`config.mk`:
```
export PLATFORM = ihp-sg13g2
export DESIGN_NAME = bin2bcd_seq
export DESIGN_NICKNAME = d
export VERILOG_FILES = /design/src/rtl/bcd_pkg.sv /design/src/rtl/bcd_digit_adj.sv /design/src/rtl/bin2bcd_seq.sv
export SDC_FILE = /design/constraint.sdc
export NUM_CORES = 1
export LEC_CHECK = 0
export BUFFER_PORTS_ARGS = -buffer_cell sg13g2_buf_2
export CAP_MARGIN = 15
export CORE_MARGIN = 20
export CORE_UTILIZATION = 55
export DETAILED_ROUTE_END_ITERATION = 6
export PLACE_DENSITY = 0.74
export SYNTH_ARGS = -nofsm -noshare
export SYNTH_HDL_FRONTEND = slang
export SYNTH_HIERARCHICAL = 1
export SYNTH_SLANG_ARGS = --single-unit
```
`constraint.sdc`:
```
create_clock -name clk -period 1 [get_ports clk]
set_input_delay 0.05 -clock clk [delete_from_list [all_inputs] [get_ports clk]]
set_output_delay 0.05 -clock clk [all_outputs]
set_load 0.1 [all_outputs]
```
`src/rtl/bcd_pkg.sv`:
```
// Shared types and sizing helpers for the sequential binary-to-BCD converter.
package bcd_pkg;

  typedef enum logic {
    IDLE  = 1'b0,
    SHIFT = 1'b1
  } state_t;

  localparam int unsigned DIGIT_W = 4;
  localparam int unsigned MAX_DIGITS = 19;

  // Smallest digit count whose decimal range covers every bin_w-bit value.
  function automatic int unsigned bcd_digits(input int unsigned bin_w);
    longint unsigned max_val;
    longint unsigned lim;
    int unsigned     d;
    max_val = (bin_w >= 64) ? '1 : ((64'(1) << bin_w) - 64'(1));
    lim     = 64'(10);
    d       = 1;
    for (int i = 0; i < int'(MAX_DIGITS); i++) begin
      if (lim <= max_val && d < MAX_DIGITS) begin
        lim = lim * 64'(10);
        d   = d + 1;
      end
    end
    return d;
  endfunction

endpackage

```
`src/rtl/bcd_digit_adj.sv`:
```
// Double-dabble digit correction: add 3 to a BCD digit of 5 or more before the shift.
module bcd_digit_adj
  import bcd_pkg::*;
(
  input  logic [DIGIT_W-1:0] digit,
  output logic [DIGIT_W-1:0] adjusted_c
);

  always_comb begin
    adjusted_c = digit;
    if (digit >= DIGIT_W'(5)) begin
      adjusted_c = digit + DIGIT_W'(3);
    end
  end

endmodule

```
`src/rtl/bin2bcd_seq.sv`:
```
// Iterative binary-to-BCD converter, one input bit per clock, start/ready/done handshake.
module bin2bcd_seq
  import bcd_pkg::*;
#(
  parameter int unsigned BIN_W  = 8,
  parameter int unsigned DIGITS = 3
) (
  input  logic                    clk,
  input  logic                    rst,
  input  logic                    start,
  input  logic [BIN_W-1:0]        bin,
  output logic                    ready,
  output logic                    busy,
  output logic                    done,
  output logic [4*DIGITS-1:0]     bcd
);

  localparam int unsigned BCD_W = DIGIT_W * DIGITS;
  localparam int unsigned CNT_W = $clog2(BIN_W + 1);

  if (BIN_W < 1) begin : g_bad_width
    $error("bin2bcd_seq: BIN_W must be at least 1");
  end
  if (DIGITS < bcd_digits(BIN_W)) begin : g_bad_digits
    $error("bin2bcd_seq: DIGITS too small to represent 2**BIN_W-1");
  end

  state_t             state;
  state_t             state_next;
  logic [BIN_W-1:0]   shreg;
  logic [BIN_W-1:0]   shreg_next;
  logic [BCD_W-1:0]   scratch;
  logic [BCD_W-1:0]   scratch_next;
  logic [BCD_W-1:0]   scratch_adj;
  logic [BCD_W-1:0]   scratch_shift;
  logic [CNT_W-1:0]   cnt;
  logic [CNT_W-1:0]   cnt_next;
  logic [BCD_W-1:0]   bcd_next;
  logic               done_next;

  for (genvar k = 0; k < int'(DIGITS); k++) begin : g_adj
    bcd_digit_adj u_adj (
      .digit      (scratch[DIGIT_W*k +: DIGIT_W]),
      .adjusted_c (scratch_adj[DIGIT_W*k +: DIGIT_W])
    );
  end

  // The sizing check guarantees the top bit of scratch_adj is always zero.
  assign scratch_shift = (scratch_adj << 1) | {{(BCD_W-1){1'b0}}, shreg[BIN_W-1]};

  always_ff @(posedge clk) begin
    if (rst) begin
      state   <= IDLE;
      ready   <= 1'b1;
      busy    <= 1'b0;
      done    <= 1'b0;
      bcd     <= '0;
      shreg   <= '0;
      scratch <= '0;
      cnt     <= '0;
    end else begin
      state   <= state_next;
      ready   <= (state_next == IDLE);
      busy    <= (state_next == SHIFT);
      done    <= done_next;
      bcd     <= bcd_next;
      shreg   <= shreg_next;
      scratch <= scratch_next;
      cnt     <= cnt_next;
    end
  end

  always_comb begin
    state_next   = state;
    shreg_next   = shreg;
    scratch_next = scratch;
    cnt_next     = cnt;
    bcd_next     = bcd;
    done_next    = 1'b0;
    unique case (state)
      IDLE: begin
        if (start) begin
          shreg_next   = bin;
          scratch_next = '0;
          cnt_next     = CNT_W'(BIN_W);
          state_next   = SHIFT;
        end
      end
      SHIFT: begin
        shreg_next   = shreg << 1;
        scratch_next = scratch_shift;
        cnt_next     = cnt - CNT_W'(1);
        if (cnt == CNT_W'(1)) begin
          bcd_next   = scratch_shift;
          done_next  = 1'b1;
          state_next = IDLE;
        end
      end
      default: state_next = IDLE;
    endcase
  end

endmodule

```
After elaboration in Yosys (flattened, before gate mapping)
Index checks and enable logic that the tools add are counted.

storage, ports and cells
  flip-flop bits (word level) = 39
  bits of input ports = 11
  output and inout port bits = 15
  word-level logic and storage cells = 34

operators by class
  add/subtract/negate cells = 4
  order comparisons = 3
  eq/ne operators = 2
  muxes and demuxes = 13
  bitwise gates (word level) = 3
  reduce and logical (&&, ||, !) cells = 2

operator list
  kind                                                                number
  one-hot mux 12 bit (2 select lines)                                 1
  one-hot mux 8 bit (2 select lines)                                  1
  greater-or-equal comparator 4 x 3 -> 1 bit (second input constant)  3
  2-to-1 mux 12 bit                                                   1
  2-to-1 mux 4 bit                                                    3
  bitwise OR 12 x 1 -> 12 bit                                         1
  adder 4 x 2 -> 4 bit (second input constant)                        2
  2-to-1 mux 8 bit                                                    1
  one-hot mux 4 bit (2 select lines)                                  1
  == test 4 x 1 -> 1 bit (second input constant)                      1
  subtractor 4 x 1 -> 4 bit (second input constant)                   1
  adder 3 x 2 -> 3 bit (second input constant)                        1
  2-to-1 mux 1 bit                                                    3
  2-to-1 mux 3 bit                                                    1
  != test 2 bit (second input constant)                               1
  inverter 1 bit                                                      2
  one-hot mux 1 bit (2 select lines)                                  1
  AND reduction 2 bit                                                 1
  OR reduction 2 bit                                                  1

Longest topological paths before layout
Gate-level depths: netlist of the first run.

  depth after elaboration = 4
  mapped depth = 6
  mapped depth without buffers = 4

By module
The synthesis of the first run kept the hierarchy.

modules (own cells, without submodules)
  module         instances  cells each  area each (um^2)  sequential area each (um^2)
  bin2bcd_seq    1          186         3,360.3           1,910.6
  bcd_digit_adj  3          13          143.3             0.0

Worst setup path after synthesis of the first run
Ideal clock, no wire load.

  kind = register -> register
  from = register state
  to = register bcd[0]
  setup time = 0.122 ns
  arrival = 1.138 ns
  required time = 0.878 ns
  setup slack = -0.259 ns
  stages on the path, launching flop included = 7
  buffers on the path = 3
  period minus slack after synthesis = 1.259 ns
  cell sequence = dfrbpq_1 > buf_8 > nor2b_2 > and3_1 > buf_4 > buf_8 > o21ai_1

between the ends
  cells in the longest elaborated chain, start to end = 1

ends and longest elaborated chain
  what                           RTL line           RTL
  start, declared                bin2bcd_seq.sv:28  state_t state;
  start signal, assigned         bin2bcd_seq.sv:62  state <= state_next;
  AND reduction 2 bit (no line)  -
  end signal, assigned           bin2bcd_seq.sv:66  bcd <= bcd_next;
  end, declared                  bin2bcd_seq.sv:15  output logic [4*DIGITS-1:0] bcd

No other way between the ends.
A chain may end at the register's enable or synchronous reset.

Final worst setup path of the first run
  from = register state
  to = register cnt[3]

between the ends
  cells in the longest elaborated chain, start to end = 2
  elaborated cells between the ends (all ways) = 3

ends and longest elaborated chain
  what                                                                        RTL line           RTL
  inverter 1 bit (no line)                                                    -
  one-hot mux 4 bit (2 select lines) / != test 2 bit (equally long branches)  -
  end signal, assigned                                                        bin2bcd_seq.sv:69  cnt <= cnt_next;
  end, declared                                                               bin2bcd_seq.sv:36  logic [CNT_W-1:0] cnt;

Several ways; a longest one is shown, not always the timed one.

==> flow_metrics.tcl, run 1 <==
set metrics [dict create \
    worstPathMaxFanout 7 \
    grt_max_degree 9 \
    synth_area_um2 3770 \
    routed_wl_um 6340 \
    finalHoldViolCount 0 \
    rrSetupSlack_ns 0.08 \
    synthCells 223 \
    grt_pass1_wl_um 10600 \
    drv_fanout 0 \
    drive_gt1_frac 0.158 \
    ant_nets 0 \
    fmax_mhz 1090 \
    grt_overflow 0 \
    start_kind "flip-flop" \
    relSlewSlack 0.897 \
    drt_iter0_markers 53 \
    core_area_um2 6550 \
    cts_buffers 9 \
    worstReg2RegEnd "cnt[3]" \
    finalPower_mw 3.18 \
    dr.pass1.iters 4 \
    worstSetupPathType "reg -> reg" \
    powerDensity_nw_per_um2 708 \
    rr_worst_depth 4 \
    grt_pass1_vias 1761 \
    cts_buffer_depth 2 \
    nNetsFinal 317 \
    skew_ns 0.00418 \
    die_h_um 123 \
    finalSetupViolations 0 \
    cts-root-buf "buf_4" \
    diodes 0 \
    fin_tns_setup_ns 0 \
    tightestPinTransition_ns 0.258 \
    slew_viol_final 0 \
    cp-endpoint "cnt[3]" \
    initial_core_util 0.575 \
    place.gp.congestion 0.481 \
    cts_tree "done" \
    post-route-drc-count 0 \
    pre_cts_ws_ns 0.0922 \
    status "finished, final reports clean" \
    timing.final.crit_share 0.920 \
    dp_hpwl_um 4880 \
    rsz0062_at_grt "false" \
    clock-sinks 39 \
    setup_slack_ns 0.0803 \
    final_area_um2 4500 \
    wl_per_cell_um 20.4 \
    dieArea_um2 15100 \
    ios 26 \
    postCtsSetupBuffers 0 \
    die_width_um 123 \
    power_leakage_nw 143 \
    h-tree-depth 3 \
    cp.arrival_ns 1.01 \
    cp-startpoint "state" \
    hold_path_class "in -> reg" \
    dr_total_vias 1674 \
    portBuffers 25 \
    dpl_cell_area_um2 4320 \
    r2r_start "state" \
    ir_drop_v 0.00586 \
    worstSetupEndpointType "flip-flop" \
    crit_required_ns 1.09 \
    stdcell_count 311 \
    synth_warnings 6 \
    post-place-cells 295 \
    syn_avg_cell_area_um2 16.9 \
    grtUsageTotal 0.0622 \
    area_delta_synth_final_pct 19.4 \
    period_minus_slack_ns 0.920 \
    placementRows 21 \
    taps 0 \
    clk_pin_slew_ns 0.04 \
    antenna_found_initial 0 \
    insertion_delay_ns 0.23 \
    maxCapViolations 0 \
    vias_per_cell 5.38 \
]
[registers in the layout (all words and copies together) (netlist names)]
register / flops
shreg: 8
done: 1
cnt: 4
ready: 1
bcd: 12
state: 1
scratch: 12
[timing repair]
action / CTS / global route
setup endpoints to repair: 0 / 1
hold buffers: 0 / 0
resized for setup: 0 / 1
[metrics by stage]
stage	hold slack (ns)	util
floorplan	0.177	-
global placement	0.235	0.659
detailed placement	0.250	0.659
CTS	0.00921	0.686
global route	0.00271	0.686
finish	0.00875	0.686
[power breakdown]
group	switching, mW	internal, mW
sequential	0.0173	2.15
clock	0.363	0.400
combinational	0.149	0.102
total	0.529	2.65
[layout by cell type (no fill, tap or decap)]
| cell | n |
|---|---|
| a21o_1 | 5 |
| a21oi_1 | 23 |
| a221oi_1 | 1 |
| a22oi_1 | 3 |
| and2_1 | 9 |
| and3_2 | 1 |
| buf_1 | 26 |
| buf_2 | 29 |
| buf_4 | 9 |
| buf_8 | 1 |
| dfrbpq_1 | 38 |
| dfrbpq_2 | 1 |
| inv_1 | 7 |
| mux2_1 | 10 |
| mux2_2 | 3 |
| nand2_1 | 13 |
| nand2b_1 | 16 |
| nand3b_1 | 12 |
| nand4_1 | 12 |
| nor2_1 | 17 |
| nor2b_1 | 9 |
| nor2b_2 | 2 |
| nor3_1 | 2 |
| o21ai_1 | 16 |
| or2_2 | 3 |
| or3_1 | 2 |
| tiehi | 39 |
| xnor2_1 | 2 |
[worst max-delay path, cell delays in order, from the launching register on]
cell      delay [ns]
dfrbpq_2        0.20
buf_1           0.15
nor2_1          0.15
a21o_1          0.14
a221oi_1        0.14
[layout make-up]
class	instances	area, um^2
flip-flops and latches	39	1910
inverters	6	32.7
repair buffers	50	432
tie cells	39	283
clock inverters	1	5.44
clock buffers	15	174
fillers	357	2060
multi-input cells	161	1660
[layer usage]
metal,global-route usage,part of all wire,wire length [um],up-vias
Metal1,-,-,-,933
Metal2,0.179,0.61,3840,725
Metal3,0.0828,0.38,2420,16
Metal4,0,0.012,78,0
Metal5,0,0,0,-
[worst min path at each step]
stage | startpoint | endpoint | slack, ns | cells past startpoint
detailed placement | rst | done | 0.25 | 2
CTS | rst | done | 0.009 | 2
finish | rst | done | 0.009 | 2
global placement | rst | cnt[0] | 0.23 | 2
global route | rst | cnt[3] | 0.003 | 2
floorplan | bin[0] | shreg[0] | 0.18 | 2
Power figures use the tool's default switching activity.
==> run 2, diff against run 1 <==
==> constraint.sdc (replaced) <==
create_clock -name clk -period 1 [get_ports clk]
set_input_delay 0.1 -clock clk [delete_from_list [all_inputs] [get_ports clk]]
set_output_delay 0.1 -clock clk [all_outputs]
set_load 0.02 [all_outputs]
==> run 2 against run 1 <==
Effect of this change: register-to-register slack gained 0.02 ns; combinational power fell by 11%; clock-buffer cell count shrank 6; hold slack gained 0.034 ns.
==> flow_metrics.tcl, run 2 (same netlist as run 1, synthesis figures left out) <==
set metrics [dict create \
    status "finished, final reports clean" \
    post-place-cells 295 \
    place.gp.congestion 0.481 \
    grtUsagemetal3 0.0796 \
    taps 0 \
    cp.buffers_inverters 3 \
    cts_tree "done" \
    cp-endpoint "scratch[1]" \
    worstPathMaxFanout 7 \
    slew_viol_final 0 \
    grtUsageTotal 0.0586 \
    layout_common_cells "dfrbpq_1, tiehi, buf_2, a21oi_1, buf_1" \
    rrSetupSlack_ns 0.1 \
    reg_top3 "bcd x12, scratch x12, shreg x8" \
    wl_metal3_um 2400 \
    h-tree-depth 3 \
    maxCapViolations 0 \
    ir_drop_v 0.0113 \
    grt_max_degree 9 \
    diodes 0 \
    relSlewSlack 0.913 \
    dr_wl_metal4_um 153 \
    drive_gt1_frac 0.157 \
    finalSetupViolations 0 \
    metal2_usage 0.166 \
    postCtsSetupBuffers 0 \
    fmax_mhz 1110 \
    grt_pass1_vias 1709 \
    dp_hpwl_um 4730 \
    cts_buffers 9 \
    slowest_delay_ns 0.19 \
    ant_nets 0 \
    path_cells "buf_1, inv_1, buf_2, nand3b_1, a21oi_1" \
    cts-root-buf "buf_4" \
    slowest_stage "dfrbpq_1" \
    worstSetupPathType "reg -> reg" \
    cp-startpoint "state" \
    dr.pass1.iters 4 \
    fin_tns_setup_ns 0 \
    portBuffers 25 \
    finalHoldViolCount 0 \
    drt_iter0_markers 54 \
    nNetsFinal 317 \
    routed_wl_um 6140 \
    wirelength_metal2_um 3580 \
    antenna_found_initial 0 \
    clk_pin_slew_ns 0.04 \
    tightestPinTransition_ns 0.218 \
    start_kind "flip-flop" \
    cts_buffer_depth 2 \
    grt_overflow 0 \
    crit_required_ns 1.09 \
    area_delta_synth_final_pct 17.9 \
    stdcell_count 305 \
    power_leakage_nw 152 \
    insertion_delay_ns 0.22 \
    skew_ns 0.00479 \
    hold_path_class "in -> reg" \
    cp.arrival_ns 0.99 \
    grt_pass1_wl_um 10200 \
    rr_worst_depth 5 \
    period_minus_slack_ns 0.903 \
    r2r_start "state" \
    drv_fanout 0 \
    worstSetupEndpointType "flip-flop" \
    die_width_um 123 \
    timing.final.crit_share 0.903 \
    metal4_usage 0 \
    placementRows 21 \
    post-route-drc-count 0 \
    top_usage_layer "Metal2" \
    vias_per_cell 5.52 \
    ios 26 \
    min_from "rst" \
    critPathTopFamily "buffers and inverters" \
    core_area_um2 6550 \
    wl_per_cell_um 20.1 \
    die_h_um 123 \
    cp.depth 5 \
    rsz0062_at_grt "false" \
    dieArea_um2 15100 \
    initial_core_util 0.575 \
    clock-sinks 39 \
    dr_total_vias 1684 \
    powerDensity_nw_per_um2 687 \
    worstReg2RegEnd "scratch[1]" \
]
[run 2: changes by cell type in the layout (fill, tap and decap cells not counted), sizes merged]
cell	previous run	this run
buf	65	59
[run 2: layer usage]
metal | part of all wire | vias up
Metal3 | 0.39 | 27
Metal4 | 0.025 | 0
Metal5 | 0 | -
Metal2 | 0.58 | 737
Metal1 | - | 920
[run 2: how the worst min path moves through the flow]
stage / to / slack, ns / cells past startpoint
2_1_floorplan: shreg[0] / 0.23 / 2
3_3_place_gp: done / 0.27 / 2
3_5_place_dp: done / 0.27 / 2
4_1_cts: done / 0.04 / 2
5_1_grt: done / 0.04 / 2
6_report: done / 0.04 / 2
[run 2: metrics by stage]
stage	total power [mW]	area (um^2)	setup WS (ns)	utilization	hold slack, ns
floorplan	2.35	4040	0.0399	-	0.227
global placement	2.41	4300	0.0878	0.656	0.273
detailed placement	2.41	4300	0.0431	0.656	0.271
CTS	3.08	4430	0.0294	0.677	0.0364
global route	3.17	4440	0.00981	0.677	0.0353
finish	3.05	4440	0.0972	0.677	0.0432
[run 2: cell type report]
class	instances	area [um^2]
fillers	330	2110
flip-flops and latches	39	1910
multi-input cells	161	1660
repair buffers	50	419
tie cells	39	283
clock buffers	9	131
inverters	6	32.7
clock inverters	1	5.44
[run 2: power by group]
group / internal (mW) / switching [mW] / total [mW]
combinational: 0.0974 / 0.127 / 0.224
clock: 0.332 / 0.327 / 0.660
sequential: 2.15 / 0.0160 / 2.17
total: 2.58 / 0.470 / 3.05
[run 2: repair_timing]
action / in CTS / in global routing
hold buffers: 0 / 0
endpoints found under the setup margin: 0 / 12
gates resized for setup: 0 / 3
hold endpoints to repair: 0 / 0
==> run 3, diff against run 2 <==
- SETUP_SLACK_MARGIN: not set -> 0.1
==> run 3 against run 2 <==
Effect of this change: cell count increased by 1.6%; die area unchanged; clock-buffer cell count increased by 6; worst setup slack improved by 0.027 ns; combinational power increased by 3%; register-to-register slack improved by 0.03 ns; critical path type unchanged.
==> flow_metrics.tcl, run 3 (same netlist as run 1, synthesis figures left out) <==
set metrics [dict create \
    status "finished, final reports clean" \
    relSlewSlack 0.911 \
    antenna_found_initial 0 \
    multi_input_area_um2 1660 \
    finalSetupViolations 0 \
    maxCapViolations 0 \
    powerDensity_nw_per_um2 701 \
    cts_buffers 9 \
    cts_tree "done" \
    fmax_mhz 1140 \
    insertion_delay_ns 0.22 \
    skew_ns 0.00788 \
    switchingPower_mw 0.507 \
    clkPwrFrac 0.242 \
    power_frac_seq 0.685 \
    critPathTopFamily "simple AND/OR/NAND/NOR gates" \
    slowest_delay_ns 0.19 \
    swShare 0.160 \
    grt_pass1_vias 1736 \
    final_common_cell "tiehi" \
    place.gp.congestion 0.491 \
    final_util 0.689 \
    start_kind "flip-flop" \
    drt_iter0_markers 60 \
    path_cells "nor2b_2, and3_2, buf_2, o21ai_1" \
    finalHoldViolCount 0 \
    slowest_stage "and3_2" \
    top_usage_layer "Metal2" \
    taps 0 \
    fin_tns_setup_ns 0 \
    area_delta_synth_final_pct 19.8 \
    cts-root-buf "buf_4" \
    combPwrFrac 0.073 \
    cp.buffers_inverters 1 \
    metal4_usage 0 \
    drv_fanout 0 \
    ios 26 \
    rrSetupSlack_ns 0.12 \
    wl_per_cell_um 19.5 \
    cts_buffer_depth 2 \
    finalPower_mw 3.16 \
    routed_wl_um 6060 \
    clock-sinks 39 \
    worstSetupEndpointType "flip-flop" \
    diodes 0 \
    die_width_um 123 \
    crit_required_ns 1.10 \
    hold_path_class "in -> reg" \
    grtUsageTotal 0.0571 \
    h-tree-depth 3 \
    fillers 338 \
    p_int_mw 2.66 \
    portBuffers 25 \
    grtUsagemetal3 0.0847 \
    die_h_um 123 \
    grt_max_degree 9 \
    dpl_cell_area_um2 4290 \
    slew_viol_final 0 \
    drive_gt1_frac 0.177 \
    ant_nets 0 \
    grt_overflow 0 \
    cp.arrival_ns 0.97 \
    dieArea_um2 15100 \
    clk_pin_slew_ns 0.04 \
    dr_total_vias 1656 \
    initial_core_util 0.575 \
    worstSetupPathType "reg -> reg" \
    post-route-drc-count 0 \
    vias_per_cell 5.34 \
    dp_hpwl_um 4670 \
    reg_top3 "bcd x12, scratch x12, shreg x8" \
    grt_pass1_wl_um 10000 \
    regArea_um2 1920 \
    worstPathMaxFanout 8 \
    final_area_um2 4510 \
    ctsHoldBuffers 0 \
    layout_common_cells "tiehi, dfrbpq_1, buf_2, a21oi_1, buf_1" \
    power_leakage_nw 147 \
    tightestPinTransition_ns 0.223 \
    rsz0062_at_grt "true" \
    timing.final.crit_share 0.875 \
    period_minus_slack_ns 0.875 \
    placementRows 21 \
    core_area_um2 6550 \
    metal2_usage 0.153 \
    nNetsFinal 316 \
    dr.pass1.iters 4 \
    ir_drop_v 0.0116 \
]
-- run 3: timing repair --
action,4_1_cts,5_1_grt
endpoints found under the setup margin,8,18
setup buffers,0,2
pin swaps,0,4
resized for setup,2,8
-- run 3: per-layer routing --
metal   vias to the layer above  wire length [um]
Metal2                      710              3460
Metal4                        0               122
Metal1                      929                 -
Metal3                       17              2470
Metal5                        -                 0
-- run 3: worst paths after layout --
check	startpoint	to	cells after the start
max reg2reg	cnt[0]	bcd[2]	4
min	bin[0]	shreg[0]	3
max	cnt[0]	bcd[2]	4
min reg2reg	bcd[3]	bcd[3]	2
-- run 3: layout make-up --
cell class,count,area share
inverters,6,0.00724
tie cells,39,0.0627
flip-flops and latches,39,0.425
multi-input cells,161,0.368
clock inverters,1,0.00121
clock buffers,15,0.0386
repair buffers,49,0.0981
-- run 3: power groups by stage --
stage / Clock (mW) / Combinational (mW) / Sequential (mW)
5_1_grt: 0.846 / 0.252 / 2.17
3_5_place_dp: 0 / 0.221 / 2.19
6_report: 0.765 / 0.230 / 2.17
4_1_cts: 0.786 / 0.224 / 2.17
3_3_place_gp: 0 / 0.218 / 2.19
2_1_floorplan: 0 / 0.160 / 2.19
-- run 3: per-stage QoR --
step | setup slack (ns) | cells | hold WS (ns)
finish | 0.125 | 310 | 0.0747
global route | 0.0806 | 310 | 0.0741
CTS | 0.111 | 308 | 0.0651
detailed placement | 0.0936 | 292 | 0.290
global placement | 0.126 | 292 | 0.290
floorplan | 0.104 | 261 | 0.227
-- run 3: worst min-delay path, delay by kind of cell --
| kind | cells | cell delay, ns |
|---|---|---|
| buffers and inverters | 1 | 0.06 |
| and+or+nand+nor | 1 | 0.03 |
| AOI/OAI and AO/OA | 1 | 0.07 |
